===== src/rtl/continuous_monitoring_system_pkg.sv =====
// Shared trace-item layout for the continuous monitoring transmitter and its receiver.
package continuous_monitoring_system_pkg;

    localparam int unsigned XLEN                                = 64;
    localparam int unsigned CLK_COUNTER_WIDTH                   = 64;
    localparam int unsigned NO_OF_PERFORMANCE_EVENTS            = 4;
    localparam int unsigned PERFORMANCE_EVENT_MOD_COUNTER_WIDTH = 8;
    localparam int unsigned PERF_WIDTH =
        NO_OF_PERFORMANCE_EVENTS * PERFORMANCE_EVENT_MOD_COUNTER_WIDTH;

    localparam int unsigned PC_LOCATION                = PERF_WIDTH;
    localparam int unsigned CLK_COUNTER_DELTA_LOCATION = PC_LOCATION + XLEN;
    localparam int unsigned INSTR_LOCATION             = CLK_COUNTER_DELTA_LOCATION + CLK_COUNTER_WIDTH;
    localparam int unsigned TRACE_ITEM_WIDTH           = INSTR_LOCATION + 32;
    localparam int unsigned AXI_DATA_WIDTH             = TRACE_ITEM_WIDTH;

    // Last member sits at bit 0, so member order mirrors the *_LOCATION offsets.
    typedef struct packed {
        logic [31:0]                  instr;
        logic [CLK_COUNTER_WIDTH-1:0] clk_delta;
        logic [XLEN-1:0]              pc;
        logic [PERF_WIDTH-1:0]        perf_counters;
    } cms_trace_item_t;

endpackage


===== src/rtl/cms_sync_fifo.sv =====
// Synchronous FIFO whose ready/valid flags are flops updated from the next occupancy.
module cms_sync_fifo #(
    parameter int unsigned WIDTH = 8,
    parameter int unsigned DEPTH = 4
) (
    input  logic             clk,
    input  logic             rst,
    input  logic             push_valid,
    input  logic [WIDTH-1:0] push_data,
    output logic             push_ready,
    input  logic             pop_ready,
    output logic             pop_valid,
    output logic [WIDTH-1:0] pop_data
);

    localparam int unsigned AW = $clog2(DEPTH);
    localparam int unsigned CW = AW + 1;

    logic [WIDTH-1:0] mem_q [DEPTH];
    logic [WIDTH-1:0] mem_d [DEPTH];
    logic [AW-1:0]    wr_ptr_q, wr_ptr_d;
    logic [AW-1:0]    rd_ptr_q, rd_ptr_d;
    logic [CW-1:0]    count_q, count_d;
    logic             not_full_q, not_full_d;
    logic             not_empty_q, not_empty_d;
    logic             push_c, pop_c;

    // A full FIFO refuses the push even when the head is popped in the same cycle.
    always_comb begin
        push_c      = push_valid && not_full_q;
        pop_c       = pop_ready && not_empty_q;
        mem_d       = mem_q;
        wr_ptr_d    = wr_ptr_q;
        rd_ptr_d    = rd_ptr_q;
        count_d     = count_q;
        if (push_c) begin
            mem_d[wr_ptr_q] = push_data;
            wr_ptr_d        = wr_ptr_q + AW'(1);
        end
        if (pop_c) begin
            rd_ptr_d = rd_ptr_q + AW'(1);
        end
        case ({push_c, pop_c})
            2'b10:   count_d = count_q + CW'(1);
            2'b01:   count_d = count_q - CW'(1);
            default: count_d = count_q;
        endcase
        not_full_d  = (count_d != CW'(DEPTH));
        not_empty_d = (count_d != CW'(0));
    end

    always_ff @(posedge clk or posedge rst) begin
        if (rst) begin
            for (int i = 0; i < int'(DEPTH); i++) begin
                mem_q[i] <= '0;
            end
            wr_ptr_q    <= '0;
            rd_ptr_q    <= '0;
            count_q     <= '0;
            not_full_q  <= 1'b1;
            not_empty_q <= 1'b0;
        end else begin
            mem_q       <= mem_d;
            wr_ptr_q    <= wr_ptr_d;
            rd_ptr_q    <= rd_ptr_d;
            count_q     <= count_d;
            not_full_q  <= not_full_d;
            not_empty_q <= not_empty_d;
        end
    end

    assign push_ready = not_full_q;
    assign pop_valid  = not_empty_q;
    assign pop_data   = mem_q[rd_ptr_q];

endmodule


===== src/rtl/cms_trace_receiver.sv =====
// AXI-Stream sink for the monitoring trace: buffers items, rebuilds absolute
// clock counts from deltas and checks tlast framing against a programmed interval.
module cms_trace_receiver
    import continuous_monitoring_system_pkg::*;
#(
    parameter int unsigned XLEN           = continuous_monitoring_system_pkg::XLEN,
    parameter int unsigned AXI_DATA_WIDTH = continuous_monitoring_system_pkg::AXI_DATA_WIDTH,
    parameter int unsigned FIFO_DEPTH     = 4
) (
    input  logic                         clk,
    input  logic                         rst,
    input  logic                         S_AXIS_tvalid,
    output logic                         S_AXIS_tready,
    input  logic [AXI_DATA_WIDTH-1:0]    S_AXIS_tdata,
    input  logic                         S_AXIS_tlast,
    input  logic [31:0]                  tlast_interval,
    output logic                         out_valid,
    input  logic                         out_ready,
    output logic [XLEN-1:0]              out_pc,
    output logic [31:0]                  out_instr,
    output logic [CLK_COUNTER_WIDTH-1:0] out_clk_delta,
    output logic [63:0]                  out_clk_abs,
    output logic [PERF_WIDTH-1:0]        out_perf_counters,
    output logic                         out_last,
    output logic [31:0]                  out_frame_index,
    output logic                         framing_error,
    output logic [15:0]                  error_count,
    input  logic                         clear_error
);

    localparam int unsigned PC_LOC    = PERF_WIDTH;
    localparam int unsigned DELTA_LOC = PC_LOC + XLEN;
    localparam int unsigned INSTR_LOC = DELTA_LOC + CLK_COUNTER_WIDTH;
    localparam int unsigned ITEM_W    = INSTR_LOC + 32;
    localparam int unsigned ABS_LOC   = ITEM_W;
    localparam int unsigned IDX_LOC   = ABS_LOC + 64;
    localparam int unsigned ENTRY_W   = IDX_LOC + 32 + 1;

    logic [63:0]          clk_acc_q, clk_acc_d;
    logic [31:0]          beat_idx_q, beat_idx_d;
    logic                 framing_error_q, framing_error_d;
    logic [15:0]          error_count_q, error_count_d;
    logic                 accept_c, framing_on_c, last_beat_c, frame_err_c;
    logic [ENTRY_W-1:0]   push_entry_c, head_c;

    if (AXI_DATA_WIDTH > ITEM_W) begin : g_hi_bits
        logic unused_hi_c;
        assign unused_hi_c = ^S_AXIS_tdata[AXI_DATA_WIDTH-1:ITEM_W];
    end

    always_comb begin
        clk_acc_d       = clk_acc_q;
        beat_idx_d      = beat_idx_q;
        framing_error_d = framing_error_q;
        error_count_d   = error_count_q;

        accept_c     = S_AXIS_tvalid && S_AXIS_tready;
        framing_on_c = (tlast_interval != 32'd0);
        last_beat_c  = (beat_idx_q == tlast_interval - 32'd1);
        frame_err_c  = accept_c && framing_on_c && (S_AXIS_tlast != last_beat_c);

        if (accept_c) begin
            clk_acc_d = clk_acc_q + 64'(S_AXIS_tdata[DELTA_LOC +: CLK_COUNTER_WIDTH]);
            if (S_AXIS_tlast || (framing_on_c && last_beat_c)) begin
                beat_idx_d = 32'd0;
            end else if (beat_idx_q != 32'hFFFF_FFFF) begin
                beat_idx_d = beat_idx_q + 32'd1;
            end
        end

        // A clear coincident with a fresh error leaves exactly that one error recorded.
        if (clear_error) begin
            framing_error_d = frame_err_c;
            error_count_d   = frame_err_c ? 16'd1 : 16'd0;
        end else if (frame_err_c) begin
            framing_error_d = 1'b1;
            if (error_count_q != 16'hFFFF) begin
                error_count_d = error_count_q + 16'd1;
            end
        end

        push_entry_c = {S_AXIS_tlast, beat_idx_q, clk_acc_d, S_AXIS_tdata[ITEM_W-1:0]};
    end

    always_ff @(posedge clk or posedge rst) begin
        if (rst) begin
            clk_acc_q       <= '0;
            beat_idx_q      <= '0;
            framing_error_q <= 1'b0;
            error_count_q   <= '0;
        end else begin
            clk_acc_q       <= clk_acc_d;
            beat_idx_q      <= beat_idx_d;
            framing_error_q <= framing_error_d;
            error_count_q   <= error_count_d;
        end
    end

    cms_sync_fifo #(
        .WIDTH (ENTRY_W),
        .DEPTH (FIFO_DEPTH)
    ) u_fifo (
        .clk        (clk),
        .rst        (rst),
        .push_valid (S_AXIS_tvalid),
        .push_data  (push_entry_c),
        .push_ready (S_AXIS_tready),
        .pop_ready  (out_ready),
        .pop_valid  (out_valid),
        .pop_data   (head_c)
    );

    assign out_perf_counters = head_c[0 +: PERF_WIDTH];
    assign out_pc            = head_c[PC_LOC +: XLEN];
    assign out_clk_delta     = head_c[DELTA_LOC +: CLK_COUNTER_WIDTH];
    assign out_instr         = head_c[INSTR_LOC +: 32];
    assign out_clk_abs       = head_c[ABS_LOC +: 64];
    assign out_frame_index   = head_c[IDX_LOC +: 32];
    assign out_last          = head_c[ENTRY_W-1];
    assign framing_error     = framing_error_q;
    assign error_count       = error_count_q;

endmodule

===== config.mk =====
export PLATFORM = asap7
export DESIGN_NAME = cms_trace_receiver
export DESIGN_NICKNAME = d
export VERILOG_FILES = /design/src/rtl/continuous_monitoring_system_pkg.sv /design/src/rtl/cms_sync_fifo.sv /design/src/rtl/cms_trace_receiver.sv
export SDC_FILE = /design/constraint.sdc
export NUM_CORES = 2
export LEC_CHECK = 0
export ABC_AREA = 1
export BUFFER_PORTS_ARGS = -buffer_cell BUFx2_ASAP7_75t_R
export CORE_ASPECT_RATIO = 0.8
export CORE_MARGIN = 1
export CORE_UTILIZATION = 30
export CORNER = BC
export CTS_BUF_LIST = BUFx8_ASAP7_75t_R
export DETAILED_ROUTE_END_ITERATION = 6
export PLACE_DENSITY_LB_ADDON = 0.08
export SLEW_MARGIN = 0
export SYNTH_ARGS = -nofsm -noshare
export SYNTH_HDL_FRONTEND = slang
export SYNTH_SLANG_ARGS = --single-unit

===== constraint.sdc =====
# times in ps, capacitances in fF
create_clock -name clk -period 5330 [get_ports clk]
set_clock_uncertainty 5 [all_clocks]
set_input_delay 799.5 -clock clk [delete_from_list [all_inputs] [get_ports clk]]
set_output_delay 799.5 -clock clk [all_outputs]
set_load 0.5 [all_outputs]

Word-level counts from Yosys, hierarchy flattened
Cells that the tools add are included.
Widths: inputs -> output; s select.
{"block": "word_totals", "word_cells": 63, "register_bits": 1278, "input_bits": 230}
{"block": "op_classes", "bitwise": 2, "n_reduce_logical": 14, "n_lt_le_gt_ge": 3, "mux": 16, "n_eq_ne": 7, "add_sub_neg": 8}
{"cell": "$bwmux 1156", "count": 1}
{"cell": "$mux 289", "count": 3}
{"cell": "$bmux 289 s2", "count": 1}
{"cell": "$demux 289 s2", "count": 1}
{"cell": "$add 64x64->64", "count": 1}
{"cell": "$mux 32", "count": 2}
{"cell": "$mux 64", "count": 1}
{"cell": "$mux 16", "count": 3}
{"cell": "$add 32x1->32 const B", "count": 1}
{"cell": "$eq 32x32->1", "count": 1}
{"cell": "$ne 32x32->1 const B", "count": 1}
{"cell": "$reduce_bool 32->1", "count": 1}
{"cell": "$sub 32x1->32 const B", "count": 1}
{"cell": "$add 16x1->16 const B", "count": 1}
{"cell": "$ne 16x16->1 const B", "count": 1}
{"cell": "$ge 3x3->1 const B", "count": 2}
{"cell": "$logic_and 1x1->1", "count": 6}
{"cell": "$not 2->3", "count": 2}
{"cell": "$pmux 3 s2", "count": 1}
{"cell": "$reduce_bool 2->1", "count": 3}
{"cell": "$add 2x1->2 const B", "count": 2}
{"cell": "$reduce_and 2->1", "count": 2}
{"cell": "$add 3x1->3 const B", "count": 1}
{"cell": "$lt 3x1->1 const B", "count": 1}
{"cell": "other kinds (8)", "count": 10}

Depth between registers and ports, before layout
{"block": "logic_depth", "word_depth": 6, "mapped_depth": 20}

Modules after synthesis
Synthesis repeated with hierarchy kept, for this count alone.
{"block": "hier_totals", "cells_unflattened": 7189, "hier_area_um2": 1029.785}
{"mod": "cms_sync_fifo", "cells_per_inst": 5415, "seq_area_each_um2": 441.628, "n_inst": 1, "area_each_um2": 826.861}
{"mod": "cms_trace_receiver", "cells_per_inst": 1774, "seq_area_each_um2": 42.836, "n_inst": 1, "area_each_um2": 202.924}

Least setup slack after synthesis
No wires, ideal clock.
{"block": "synth_timing", "path_kind": "input port to flip-flop", "startpoint": "input tlast_interval[17]", "endpoint": "register beat_idx_q[4]", "path_stages": 16, "required_time_ps": 5309.4, "n_path_buf": 2, "setup_ps": 15.6, "arrival_time_ps": 1086.8, "setup_slack_ps": 4222.6, "cell_sequence": "BUFx2 -> NOR2x1 -> NAND2x1 -> NOR2x1 -> INVx1 -> NOR2x1 -> NAND2x1 -> XOR2x2 -> NAND3x1 -> NOR3x1 -> NAND2x1 -> OAI21x1 -> NAND2x2 -> NAND2x2 -> BUFx3 -> OAI22x1"}
{"block": "synth_between", "elab_chain_len": 6}
{"element": "start: declaration", "line": "cms_trace_receiver.sv:16", "source": "input logic [31:0] tlast_interval,"}
{"element": "$sub 32x1->32", "line": "cms_trace_receiver.sv:59", "source": "last_beat_c = (beat_idx_q == tlast_interval - 32'd1);"}
{"element": "$eq 32x32->1", "line": "cms_trace_receiver.sv:59"}
{"element": "$logic_and 1x1->1 *", "line": "cms_trace_receiver.sv:64", "source": "if (S_AXIS_tlast || (framing_on_c && last_beat_c)) begin"}
{"element": "$logic_or 1x1->1 *", "line": "cms_trace_receiver.sv:64"}
{"element": "$reduce_bool 2->1 (no line)"}
{"element": "$reduce_and 2->1 (no line)"}
{"element": "end signal: assignment", "line": "cms_trace_receiver.sv:93", "source": "beat_idx_q <= beat_idx_d;"}
{"element": "end: declaration", "line": "cms_trace_receiver.sv:40", "source": "logic [31:0] beat_idx_q, beat_idx_d;"}
Every way passes the cells marked *; elsewhere a longest branch is shown, timed or not.
A chain may end at the register's enable or synchronous reset.

Worst setup path after layout
{"block": "layout_timing", "startpoint": "register u_fifo.rd_ptr_q[1]", "endpoint": "output out_pc[26]"}
{"block": "layout_between", "elab_chain_len": 4}
{"element": "start: declaration", "line": "cms_sync_fifo.sv:22", "source": "logic [AW-1:0] rd_ptr_q, rd_ptr_d;"}
{"element": "start signal: assignment", "line": "cms_sync_fifo.sv:65", "source": "rd_ptr_q <= rd_ptr_d;"}
{"element": "$not 2->3 (not written as such)", "line": "cms_sync_fifo.sv:74", "source": "assign pop_data = mem_q[rd_ptr_q];"}
{"element": "$bmux 289 s2", "line": "cms_sync_fifo.sv:74"}
{"element": "$mux 289 (not written as such) (2 in a row)", "line": "cms_sync_fifo.sv:74"}
{"element": "end: declaration", "line": "cms_trace_receiver.sv:19", "source": "output logic [XLEN-1:0] out_pc,"}
Every way passes these cells. The select of a mux whose other input is x is not followed.

==> results.toml <==
[flow_run]
maxCapViolCount = 0

[worst_setup_path]
worst-setup-path-type = "flip-flop to output port"
start_kind = "flip-flop"
crit_path_max_incr_delay_ps = 116
worstPathRequired_ps = 4526
critPathMaxFanout = 134
rr_endpoint = "u_fifo.mem_q[64]"
r2r_setup_slack_ps = 4830
ff2ff_path_depth = 7
end_kind = "output port"
slowest_stage = "DFFASRHQNx1"
cp_cell_sequence = "INVx3 > BUFx6f > BUFx6f > AO21x1 > AO21x1 > NAND2x1 > BUFx2"
r2r-start = "u_fifo.push_ready"
setup.worst_path.start = "u_fifo.rd_ptr_q[1]"
cp.arrival_ps = 718

[cells_and_area]
final_cell_area_um2 = 1140
drive_above_1_share_pct = 16.1
nets = 9007
area_growth_pct = 12.3
diodes = 0

[die]
initial_core_util_pct = 30.1
row_count = 192
dieArea_um2 = 3620
ioPinCount = 538
coreArea_um2 = 3360
die_h_um = 54.0
die_w_um = 67.0

[drt]
m3_length_um = 12700
wl_m2_um = 13000
drc = 0
wl_m4_um = 1960
postRouteWirelength_um = 28800
ant_nets = 0
route.detailed.wl_per_inst_um = 3.04
vias = 71300
vias_per_cell = 7.53
drt-pass1-iter-count = 5
drt_iter0_markers = 1612

[global_route]
grt_start_max_net_pins = 135
grt.overflow.total = 0
grt_pass1_vias = 63300
grt_pass1_wl_um = 41500
grtUsageTotal_pct = 9.25

[synth]
syn_inst = 7217
yosys-top-cells-count = "AO21x1 (2331), DFFASRHQNx1 (1278), NOR2x1 (1273), BUFx2 (490), NAND2x1 (485)"
synth_top_area_share_pct = 47.8
synth_area_per_cell_um2 = 0.140
seq_area_frac_synth_pct = 47.8
ys_warn_count = 1
yosys_register_bits = 1278
synthTopCellsByArea = "DFFASRHQNx1 (48%), AO21x1 (20%), NOR2x1 (11%), NAND2x1 (4.2%), BUFx2 (3.5%)"
yosysUniqueCellTypes = 36
synth_largest_area_cell = "DFFASRHQNx1"
syn_area_um2 = 1010
yosysMostFrequentCell = "AO21x1"
ys.flop_type = "DFFASRHQNx1"
async_reset_ff_share_pct = 100

[sta]
finalSetupTns_ps = 0
worst_pin_slew_ps = 307
fin_crit_sh_pct = 28.6
finalHoldViolCount = 0
max_freq_mhz = 657
layout_min_cycle_time_ps = 1522
slew_headroom_pct = 4.19
finalSetupViolations = 0
slew_viol_final = 0
grt_setup_unrepaired = "no"

[pwr]
leakage_nw = 523
peakVddDrop_mv = 0.575
powerDensity_nw_per_um2 = 1890
power_mw = 2.15

[clocking]
cts_tree = "done"
cts_buffer_depth = 4
cts.sinks = 1278
ctsResizeCount = 0
cts_setup_buffers = 0
cts_hold_buf = 0
clk_latency_ps = 96
cts_buffers = 165
cts-root-buf = "BUFx8"
cts_max_level = 4
clk_pin_slew_ps = 11

[worst_hold_path]
hold_end = "error_count[14]"
hold_class = "flip-flop to flip-flop"
whs_path_depth = 1
worstHoldStart = "error_count[14]"

[placement]
gp_congestion = 0.562
dp_hpwl_um = 18500
place_area_um2 = 1100
io_buffers = 537

[status]
status = "complete, no violations"
cells by family after synthesis:
logic type / count (synthesis) / share of synthesized area (%)
AOI/OAI and AO/OA: 2722 / 24.7
buffers and inverters: 852 / 5.14
other: 1 / 0.00432
xor gates and xnor gates: 203 / 3.22
and+or+nand+nor: 2141 / 18.9
DFF: 1278 / 47.8
adders and majority gates: 20 / 0.273
flip-flops by register name, summed over array words and instances (netlist names):
register and count:
u_fifo.mem_q 1156, u_fifo.push_ready 1, u_fifo.wr_ptr_q 2, framing_error 1, clk_acc_q 64, u_fifo.rd_ptr_q 2
u_fifo.pop_valid 1, error_count 16, beat_idx_q 32, u_fifo.count_q 3
layout make-up:
class	count	area, um^2
well taps	578	16.9
tie cells	1278	55.9
inverters	353	15.6
multi-input cells	5086	477
repair buffers	613	48.1
fillers	16200	2230
clock buffers	202	35.3
clock inverters	84	4.23
flip-flops and latches	1278	484
stage by stage:
stage,utilization (%),std cells,setup slack (ps),hold WS (ps)
after global routing,33.8,9472,3807,35.4
after CTS,33.8,9472,3879,34.6
final,33.8,9472,3808,34.5
after floorplan,-,8494,1244,32.0
after global placement,32.6,9185,4005,34.2
after detailed placement,32.6,9186,3996,33.7
worst max path at each step:
stage / end / slack (ps) / cells past startpoint
after floorplan: u_fifo.push_ready / 1244 / 1
after global placement: out_pc[26] / 4005 / 7
after detailed placement: out_pc[26] / 3996 / 7
after CTS: out_pc[26] / 3879 / 7
after global routing: out_pc[26] / 3807 / 7
final: out_pc[26] / 3808 / 7
routing by layer:
layer,vias to the layer above,global-route usage (%),part of all wire (%)
M5,0,2.45,4.1
M2,42000,24.2,45
M4,612,2.09,6.8
M7,-,0,0
M3,3117,16.9,44
M1,25600,-,-
M6,0,0,0
critical path, delay by kind of cell, from the launching register on:
family / cells / cell delay (ps)
buf+inv: 4 / 219
flops: 1 / 116
compound gates: 2 / 66
simple gates: 1 / 12
cells in the final DEF, fill, tap and decap left out, types with 64 or more instances in the layout:
master,instances
DFFASRHQNx1,1278
AND2x2,284
AOI21x1,215
XOR2x2,136
XNOR2x2,64
BUFx2,537
AO21x1,2331
OAI21x1,82
INVx1,406
BUFx8,202
TIEHIx1,1278
NOR2x1,1273
NAND2x1,485
report_power, final:
group	internal (mW)	switching [mW]	leakage [nW]
sequential	0.575	0.125	145
clock	0.174	0.140	32.7
combinational	0.562	0.575	345
total	1.31	0.840	523
No activity file was read; power rests on OpenSTA's default activity.
